--- config.mk ---
export PLATFORM = asap7
export DESIGN_NAME = ntt_out_fifo
export DESIGN_NICKNAME = d
export VERILOG_FILES = /design/src/rtl/ntt_pkg.sv /design/src/rtl/ntt_out_fifo_wrap_ptr.sv /design/src/rtl/ntt_out_fifo.sv
export SDC_FILE = /design/constraint.sdc
export NUM_CORES = 1
export LEC_CHECK = 0
export BUFFER_PORTS_ARGS = -buffer_cell BUFx2_ASAP7_75t_R
export CORE_MARGIN = 1
export CORE_UTILIZATION = 50
export CORNER = TC
export DETAILED_ROUTE_END_ITERATION = 6
export PLACE_DENSITY_LB_ADDON = 0.12
export SYNTH_ARGS = -nofsm -noshare
export SYNTH_HDL_FRONTEND = slang
export SYNTH_SLANG_ARGS = --single-unit
--- constraint.sdc ---
# times in ps, capacitances in fF
create_clock -name clk -period 860 [get_ports clk]
set_clock_uncertainty 15 [all_clocks]
set_input_delay 86 -clock clk [delete_from_list [all_inputs] [get_ports clk]]
set_output_delay 86 -clock clk [all_outputs]
set_load 5 [all_outputs]
--- src/rtl/ntt_pkg.sv ---
// rtl/ntt_pkg.sv - shared NTT/INTT sizing constants
package ntt_pkg;

  localparam int COEF_WIDTH     = 12;
  localparam int PAIR_WIDTH     = 2 * COEF_WIDTH;
  localparam int OUT_FIFO_DEPTH = 16;

endpackage

--- src/rtl/ntt_out_fifo_wrap_ptr.sv ---
// rtl/ntt_out_fifo_wrap_ptr.sv - wrapping pointer counter for the output FIFO
module wrap_ptr #(
  parameter int DEPTH = 16
) (
  input  logic                     clk,
  input  logic                     rst,
  input  logic                     inc,
  output logic [$clog2(DEPTH)-1:0] ptr
);

  // DEPTH is a power of two, so the binary rollover is the wrap
  always_ff @(posedge clk or posedge rst) begin
    if (rst)
      ptr <= '0;
    else if (inc)
      ptr <= ptr + 1'b1;
  end

endmodule

--- src/rtl/ntt_out_fifo.sv ---
// rtl/ntt_out_fifo.sv - FWFT elastic buffer after the NTT pipeline; NTT_OUT_FIFO_HWM_EN adds max_level
module ntt_out_fifo
  import ntt_pkg::*;
#(
  parameter int WIDTH    = PAIR_WIDTH,
  parameter int DEPTH    = OUT_FIFO_DEPTH,
  parameter int AFULL_TH = DEPTH - 4
) (
  input  logic                     clk,
  input  logic                     rst,
  input  logic                     in_valid,
  input  logic [WIDTH-1:0]         in_data,
  output logic                     afull,
  output logic                     out_valid,
  input  logic                     out_ready,
  output logic [WIDTH-1:0]         out_data,
  output logic [$clog2(DEPTH):0]   count,
  output logic                     overflow
`ifdef NTT_OUT_FIFO_HWM_EN
  ,
  output logic [$clog2(DEPTH):0]   max_level
`endif
);

  localparam int AW = $clog2(DEPTH);
  localparam int CW = AW + 1;

  logic [WIDTH-1:0] mem [DEPTH];
  logic [AW-1:0]    wr_ptr;
  logic [AW-1:0]    rd_ptr;
  logic [CW-1:0]    next_count;
  logic             push;
  logic             pop;

  assign out_valid = (count != '0);
  assign pop       = out_valid && out_ready;
  assign push      = in_valid && ((count < CW'(DEPTH)) || pop);
  assign out_data  = mem[rd_ptr];

  always_comb begin
    next_count = count;
    case ({push, pop})
      2'b10:   next_count = count + CW'(1);
      2'b01:   next_count = count - CW'(1);
      default: next_count = count;
    endcase
  end

  wrap_ptr #(.DEPTH(DEPTH)) u_wr_ptr (
    .clk (clk),
    .rst (rst),
    .inc (push),
    .ptr (wr_ptr)
  );

  wrap_ptr #(.DEPTH(DEPTH)) u_rd_ptr (
    .clk (clk),
    .rst (rst),
    .inc (pop),
    .ptr (rd_ptr)
  );

  // Payload storage is not reset; out_valid alone qualifies it
  always_ff @(posedge clk) begin
    if (push)
      mem[wr_ptr] <= in_data;
  end

  always_ff @(posedge clk or posedge rst) begin
    if (rst) begin
      count    <= '0;
      afull    <= 1'b0;
      overflow <= 1'b0;
    end else begin
      count <= next_count;
      afull <= (next_count >= CW'(AFULL_TH));
      if (in_valid && !push)
        overflow <= 1'b1;
    end
  end

`ifdef NTT_OUT_FIFO_HWM_EN
  always_ff @(posedge clk or posedge rst) begin
    if (rst)
      max_level <= '0;
    else if (next_count > max_level)
      max_level <= next_count;
  end
`endif

endmodule

==> impl_metrics.yaml, run 1 <==
run_status:
  status: "complete, no violations"
cells_and_area:
  diodes: 0
  fill_cells: 2819
  layout_commonest_cell: "AO21x1"
  drive_above_1_share: 0.177
  nNetsFinal: 2122
  final_cell_mix: "458 x AO21x1, 389 x NOR2x1, 384 x DFFHQNx1"
  final_util: 0.518
  area_growth_pct: 2.12
yosys:
  syn_area_sq_um: 270
  yosys.area.top_type: "DFFHQNx1"
  yosys_warnings: 1
  synth.avg_cell_area_sq_um: 0.125
  synth_comb_area_leader: "compound AO/OA/AOI/OAI gates"
  synthXorXnorAreaFrac: 0.00541
  yosys_register_bits: 399
  ys_seq_area_frac: 0.436
  async_reset_ff_frac: 0.0376
  synth_flop_cell: "DFFHQNx1"
  synth_top_area_frac: 0.415
  synth_area_leaders: "DFFHQNx1 42%, AO21x1 15%, NOR2x1 13%"
  synth_compound_area_frac: 0.245
  synthAdderAreaFrac: 0.000757
  synthSimpleGateAreaFrac: 0.224
  syn_inst: 2156
  yosysUniqueCellTypes: 29
worst_setup_path:
  critical_path_class: "flop to output port"
  ff2ff_path_depth: 6
  cp_data_arrival_time_ps: 615
  cp_max_fo: 27
  r2r_end: "mem[1][7]"
  cp.required_ps: 759
  reg2reg_from: "count[4]"
  crit_path_end_kind: "output port"
  r2r_slack_ps: 411
  startpoint_type: "flop"
floorplanning:
  core_area_sq_um: 532
  ioPinCount: 60
  die_height_microns: 25.2
  die_x_microns: 25.2
  die-area_sq_um: 636
  rows: 85
  initial_core_util: 0.507
min_path:
  min_path_cells: 2
  min_to: "overflow"
  holdCritStartpoint: "in_valid"
  min_path_type: "input pin to flop"
route:
  first_pass_iters: 4
  viasPerCell: 7.71
  route.detailed.drc: 0
  wl_per_cell_microns: 2.58
  antenna_left: 0
  dr_total_vias: 17562
  postRouteWirelength_mm: 5.88
  first_iter_violations: 353
cts:
  htreeDepth: 1
  cts_tree: "done"
  cts.sinks: 399
  post-cts-setup-buffer-count: 0
  cts_buffers: 23
  clk_latency_ps: 95
  ctsResizeCount: 0
  ctsHoldBuffers: 0
  cts_root_buffer: "BUFx8"
  path_clk_slew_ps: 16
  cts_buffer_depth: 3
place:
  place_hpwl_mm: 3.39
  portBuffers: 59
  globalplace.congestion: 0.557
sta:
  whs_ps: 7.29
  fmax_ghz: 1.40
  worstMarginPinSlew_ps: 285
  hold_viol_final: 0
  min_period_ps: 716
  maxSlewHeadroom: 0.108
  rsz0062_at_grt: "false"
  setup-tns-final_ps: 0
  drv_slew: 0
  setup_viol: 0
  finalCritPeriodShare: 0.833
grt:
  m3_usage: 0.233
  use_m4: 0.0152
  grt_overflow: 0
  grt_max_degree: 146
  grt_pass1_vias: 15728
  grt_use_total: 0.109
  grt_busiest_layer: "M2"
  grt_first_pass_wirelength_mm: 8.83
  use_m2: 0.257
power_and_ir_drop:
  max-vdd-ir-drop_mv: 4.22
  power_leakage_nw: 209
  p_per_area_nw_per_um2: 11500
run:
  maxCapViolCount: 0
[where the power goes]
group	total (W)	internal [W]	switching (W)
registers	0.00131	0.00108	0.000230
logic	0.00145	0.000765	0.000687
clock network	0.000403	0.000210	0.000194
total	0.00317	0.00206	0.00111
[worst max-delay path by stage]
stage / slack, ps / startpoint / endpoint
floorplan: 499 / u_rd_ptr.ptr[1] / out_data[23]
global placement: 261 / u_rd_ptr.ptr[0] / out_data[10]
detailed placement: 256 / u_rd_ptr.ptr[0] / out_data[10]
CTS: 152 / u_rd_ptr.ptr[0] / out_data[10]
global route: 127 / u_rd_ptr.ptr[0] / out_data[10]
finish: 144 / u_rd_ptr.ptr[0] / out_data[10]
[cell type report]
type	count	area, sq um	share of cell area
tap	170	4.96	0.0180
timing repair buffer	82	6.49	0.0236
sequential	399	118	0.427
clock inverter	6	0.685	0.00249
tie	15	0.656	0.00238
multi-input combinational	1384	128	0.465
inverter	188	8.27	0.0300
clock buffer	33	8.51	0.0309
[synthesized netlist by cell type, drive strengths merged (25+ instances only)]
library cell  number
OA21              29
OA211            168
DFFHQN           384
INV              188
OR2               26
NOR2             389
AO21             459
OAI21             25
AND3              31
BUF              184
OR3               53
NAND2            172
[through the flow]
step | area [sq um] | total power, W | std cells | worst slack, ps
floorplan | 270 | 0.00261 | 2170 | 499
global placement | 266 | 0.00277 | 2238 | 261
detailed placement | 266 | 0.00278 | 2238 | 256
CTS | 275 | 0.00317 | 2277 | 152
global route | 275 | 0.00327 | 2277 | 127
finish | 275 | 0.00317 | 2277 | 144
[metal layers]
metal / up-vias / wire, microns / share of wire
M7: - / 0 / 0
M6: 0 / 0 / 0
M5: 0 / 173 / 0.029
M4: 81 / 343 / 0.058
M3: 714 / 2930 / 0.50
M2: 9857 / 2440 / 0.41
M1: 6910 / - / -
[critical path: stages (launching register included)]
cell and delay [ps]:
DFFASRHQNx1 155, INVx1 150, OA211x2 94, AO21x1 24, AO21x1 24, AO21x1 27, BUFx2 30
[flip-flops by register name, indices dropped and copies added, names as in the netlist]
| name | cells |
|---|---|
| count | 5 |
| overflow | 1 |
| u_wr_ptr.ptr | 4 |
| u_rd_ptr.ptr | 4 |
| mem | 384 |
| afull | 1 |
[logic make-up (layout without fill, tap and decap cells)]
group / count (synthesis) / after routing
other cells: 1 / 15
buf+inv: 372 / 309
compound gates: 683 / 683
xor+xnor: 9 / 9
flops: 399 / 399
simple gates: 691 / 691
fa+ha+maj: 1 / 1
(Power assumes the default switching activity.)
==> run 2, diff against run 1 <==
--- a/config.mk
+++ b/config.mk
@@ -5,6 +5,7 @@
 export SDC_FILE = /design/constraint.sdc
 export NUM_CORES = 1
 export LEC_CHECK = 0
+export ABC_AREA = 1
 export BUFFER_PORTS_ARGS = -buffer_cell BUFx2_ASAP7_75t_R
 export CORE_MARGIN = 1
 export CORE_UTILIZATION = 50
==> constraint.sdc (replaced) <==
# times in ps, capacitances in fF
create_clock -name clk -period 670 [get_ports clk]
set_clock_uncertainty 15 [all_clocks]
set_input_delay 67 -clock clk [delete_from_list [all_inputs] [get_ports clk]]
set_output_delay 67 -clock clk [all_outputs]
set_load 5 [all_outputs]
==> run 2 against run 1 <==
  * Register-to-register slack lost 160 ps
  * Worst hold slack got worse by 5.2 ps
  * Sequential share of layout area down 0.46 points
  * Combinational power grew 32%
  * Count of clock-buffer cells in the layout rose by 4
  * Largest cell class unchanged
==> impl_metrics.yaml, run 2 <==
route:
  dr_total_vias: 17317
  wl_per_cell_microns: 2.71
  first_iter_violations: 334
  antenna_left: 0
  first_pass_iters: 4
  route.detailed.drc: 0
  viasPerCell: 8.04
  postRouteWirelength_mm: 5.84
cts:
  cts.sinks: 399
  post-cts-setup-buffer-count: 0
  htreeDepth: 1
  cts_buffers: 23
  ctsResizeCount: 0
  ctsHoldBuffers: 8
  clk_latency_ps: 96
  path_clk_slew_ps: 19
  cts_buffer_depth: 3
  cts_tree: "done"
  cts_root_buffer: "BUFx8"
yosys:
  ys_top_cells_by_count: "409 x AO21x1, 384 x DFFHQNx1, 224 x NOR2x1"
  synth_flop_cell: "DFFHQNx1"
  synth_area_leaders: "DFFHQNx1 40%, AO21x1 13%, NOR2x1 7.0%"
  ys_seq_area_frac: 0.422
  yosys.area.top_type: "DFFHQNx1"
  yosysUniqueCellTypes: 30
  synth.avg_cell_area_sq_um: 0.136
  synth.most_common_cell: "AO21x1"
  yosys_register_bits: 399
  syn_inst: 2047
  synth_top_area_frac: 0.402
  syn_area_sq_um: 279
  async_reset_ff_frac: 0.0376
  yosys_warnings: 1
floorplanning:
  rows: 87
  ioPinCount: 60
  core_area_sq_um: 553
  die-area_sq_um: 656
  die_height_microns: 25.6
  die_x_microns: 25.6
  initial_core_util: 0.504
run_status:
  status: "complete, no violations"
power_and_ir_drop:
  p_per_area_nw_per_um2: 14700
  max-vdd-ir-drop_mv: 4.18
  power_leakage_nw: 221
  finalPower_w: 0.00410
worst_setup_path:
  cp.required_ps: 588
  cp_data_arrival_time_ps: 477
  crit_path_end_kind: "output port"
  startpoint_type: "flop"
  cp_max_fo: 94
  ff2ff_path_depth: 6
  critical_path_class: "flop to output port"
cells_and_area:
  reg_top3: "mem x384, count x5"
  drive_above_1_share: 0.236
  area_growth_pct: -0.188
  diodes: 0
  fill_cells: 2815
  largest_reg_flops: 384
  layout_commonest_cell: "AO21x1"
  nNetsFinal: 1991
  final_cell_mix: "409 x AO21x1, 384 x DFFHQNx1, 224 x NOR2x1"
  largest-register: "mem"
place:
  portBuffers: 59
  globalplace.congestion: 0.550
  place_hpwl_mm: 3.09
sta:
  worstMarginPinSlew_ps: 240
  fmax_ghz: 1.79
  setup-tns-final_ps: 0
  hold_viol_final: 0
  drv_slew: 0
  rsz0062_at_grt: "false"
  min_period_ps: 559
  setup_viol: 0
  maxSlewHeadroom: 0.250
  finalCritPeriodShare: 0.835
run:
  maxCapViolCount: 0
grt:
  grt_first_pass_wirelength_mm: 8.74
  grt_use_total: 0.106
  grt_max_degree: 195
  grt_pass1_vias: 15378
  grt_overflow: 0
min_path:
  min_path_cells: 2
  min_path_type: "input pin to flop"
## run 2: changes by cell type in the layout (fill, tap and decap cells not counted), sizes merged, moves of 8 or more
cell,change
AND2,+24
AND3,-19
AO21,+125
AOI21,+97
INV,-160
NAND2,+38
NOR2,-163
OA21,+72
OA211,-168
OAI21,+85
OR2,-26
OR3,-35
XNOR2,-9
XOR2,+8
## run 2: metal layers
metal  vias to the layer above  routed length [microns]  global-route usage
M7                           -                        0                   0
M3                         773                     2830               0.218
M1                        6659                        -                   -
M4                          81                      552              0.0304
M6                           0                        0                   0
M2                        9804                     2370               0.255
M5                           0                       82              0.0124
## run 2: cells by family after synthesis
family          Yosys count  synth area share
flops                   399             0.422
compound gates          892             0.316
other cells               1          0.000157
buf+inv                 236            0.0900
xor+xnor                  8           0.00460
fa+ha+maj                 1          0.000732
simple gates            510             0.167
## run 2: through the flow
step | instances | hold slack [ps] | worst slack, ps | area, sq um | util
after floorplan | 2061 | 34.3 | 290 | 279 | -
after global placement | 2102 | 35.8 | 212 | 267 | 0.483
after CTS | 2152 | 0.168 | 105 | 278 | 0.503
after global routing | 2153 | 1.19 | 89.8 | 278 | 0.503
final | 2153 | 2.12 | 111 | 278 | 0.503
after detailed placement | 2102 | 36.3 | 210 | 267 | 0.483
## run 2: cell type report
type,instances,area (sq um),share of cell area
Tap cell,174,5.07,0.0182
Inverter,29,1.41,0.00508
Tie cell,15,0.656,0.00236
Clock buffer,37,10.1,0.0364
Sequential cell,399,118,0.423
Timing Repair Buffer,83,6.68,0.0240
Multi-Input combinational cell,1411,136,0.489
Clock inverter,5,0.685,0.00246
## run 2: worst max-delay path, cell delays in order (launching register included)
cell and delay, ps:
DFFASRHQNx1 75, INVx4 91, BUFx3 68, AO21x1 29, AOI21x1 10, OA21x2 30, AOI21x1 14, OAI21x1 20
BUFx2 33
## run 2: path summary, 6_finish.rpt
kind | slack [ps] | startpoint | to
min | 2 | in_data[11] | mem[3][11]
max reg2reg | 252 | count[4] | mem[3][12]
max | 111 | u_rd_ptr.ptr[0] | out_data[16]
max in group asynchronous | 601 | rst | u_rd_ptr.ptr[0]
min in group asynchronous | 4 | rst | count[4]
min reg2reg | 36 | mem[5][8] | mem[5][8]
## run 2: report_power, final
group / internal [W] / total, W / switching (W)
sequential: 0.00136 / 0.00162 / 0.000258
combinational: 0.000958 / 0.00191 / 0.000947
clock: 0.000322 / 0.000580 / 0.000257
==> run 3, diff against run 2 <==
==> constraint.sdc (replaced) <==
# times in ps, capacitances in fF
create_clock -name clk -period 550 [get_ports clk]
set_clock_uncertainty 15 [all_clocks]
set_input_delay 55 -clock clk [delete_from_list [all_inputs] [get_ports clk]]
set_output_delay 55 -clock clk [all_outputs]
set_load 5 [all_outputs]
==> run 3 against run 2 <==
  * Count of clock-buffer cells in the layout down 3
  * Design area up 0.18%
  * Worst hold slack better by 7.5 ps
  * Critical path depth down 1
  * Global-route usage down 0.12 points
==> impl_metrics.yaml, run 3 (synthesis gave the netlist of run 2 again) <==
power_and_ir_drop:
  power_leakage_nw: 221
  finalPower_w: 0.00495
  p_per_area_nw_per_um2: 17700
  max-vdd-ir-drop_mv: 9.15
worst_setup_path:
  crit_path_end_kind: "output port"
  critical_path_class: "flop to output port"
  cp_max_fo: 194
  cp_data_arrival_time_ps: 443
  startpoint_type: "flop"
  cp.required_ps: 480
cts:
  cts_buffer_depth: 3
  cts_buffers: 22
  htreeDepth: 1
  cts.sinks: 399
  clk_latency_ps: 95
  post-cts-setup-buffer-count: 0
  ctsHoldBuffers: 30
  cts_root_buffer: "BUFx8"
  cts_tree: "done"
  ctsResizeCount: 0
  path_clk_slew_ps: 18
floorplanning:
  rows: 87
  core_area_sq_um: 553
  initial_core_util: 0.504
  die_height_microns: 25.6
  die_x_microns: 25.6
  ioPinCount: 60
  die-area_sq_um: 656
cells_and_area:
  regArea_sq_um: 118
  drive_above_1_share: 0.244
  layout_commonest_cell: "AO21x1"
  diodes: 0
  multi_input_area_sq_um: 136
  fill_cells: 2813
  nNetsFinal: 2013
  fin_area_sq_um: 279
  area_growth_pct: -0.0108
  reg_top3: "mem x384, count x5"
  largest_reg_flops: 384
  largest-register: "mem"
  final_cell_mix: "409 x AO21x1, 384 x DFFHQNx1, 224 x NOR2x1"
run_status:
  status: "complete, no violations"
route:
  postRouteWirelength_mm: 5.77
  first_pass_iters: 3
  dr_total_vias: 17417
  first_iter_violations: 321
  viasPerCell: 8.02
  m4_wirelength_microns: 455
  wl_per_cell_microns: 2.66
  drt-m2-wl_mm: 2.46
  m3_length_mm: 2.78
  route.detailed.drc: 0
  antenna_left: 0
place:
  globalplace.congestion: 0.545
  portBuffers: 59
  place_hpwl_mm: 3.06
  dpl_cell_area_sq_um: 267
sta:
  worstMarginPinSlew_ps: 227
  drv_slew: 0
  maxSlewHeadroom: 0.290
  setup-tns-final_ps: 0
  hold_viol_final: 0
  min_period_ps: 513
  rsz0062_at_grt: "false"
  fmax_ghz: 1.95
  finalCritPeriodShare: 0.933
  setup_viol: 0
grt:
  grt_use_total: 0.105
  grt_first_pass_wirelength_mm: 8.71
  grt_pass1_vias: 15479
  grt_max_degree: 195
  grt_overflow: 0
run:
  maxCapViolCount: 0
min_path:
  min_path_type: "input pin to asynchronous set/reset pin"
[run 3: cell count changes in the layout (fill, tap and decap cells not counted), sizes merged]
cell / delta
CKINVDC: -1
BUF: +20
INV: +1
[run 3: stage by stage]
step                      setup slack [ps]  hold slack [ps]  instances   util
after floorplan                        170             34.3       2061      -
after global placement                 140             35.8       2104  0.483
after detailed placement               141             36.3       2104  0.483
after CTS                             41.8             6.05       2173  0.504
after global routing                  21.5             6.95       2173  0.504
final                                 36.7             9.62       2173  0.504
[run 3: area by class of cell]
class	count	area share
clock buffer	34	0.0319
clock inverter	5	0.00146
inverter	29	0.00507
multi-input combinational	1411	0.488
sequential	399	0.422
tap	174	0.0182
tie	15	0.00235
timing repair buffer	106	0.0311
[run 3: metal layers]
layer	GRT usage	vias to the layer above	part of all wire
M2	0.265	9879	0.43
M1	-	6701	-
M4	0.0193	77	0.079
M3	0.214	760	0.48
M7	0	-	0
M5	0.0109	0	0.012
M6	0	0	0
[run 3: power by group]
part | internal [W] | switching, W | total, W | leakage (nW)
clock network | 0.000341 | 0.000303 | 0.000644 | 14.2
registers | 0.00166 | 0.000313 | 0.00197 | 90.2
logic | 0.00117 | 0.00116 | 0.00233 | 117
[run 3: worst paths after layout]
check | depth (start not counted) | start | end | slack (ps)
setup / recovery | 7 | u_rd_ptr.ptr[0] | out_data[16] | 37
hold / removal | 4 | rst | afull | 10
setup reg to reg | 6 | count[4] | mem[11][4] | 145
hold reg to reg | 1 | mem[5][16] | mem[5][16] | 36
max in group asynchronous | 4 | rst | u_rd_ptr.ptr[3] | 473
min in group clk | 3 | in_data[23] | mem[7][23] | 10
[run 3: critical path: stages, from the launching register on]
cell and delay [ps]:
DFFASRHQNx1 75, BUFx10 70, AO21x1 50, AO21x1 24
NAND2x1 16, AOI21x1 12, OAI21x1 25, BUFx2 39
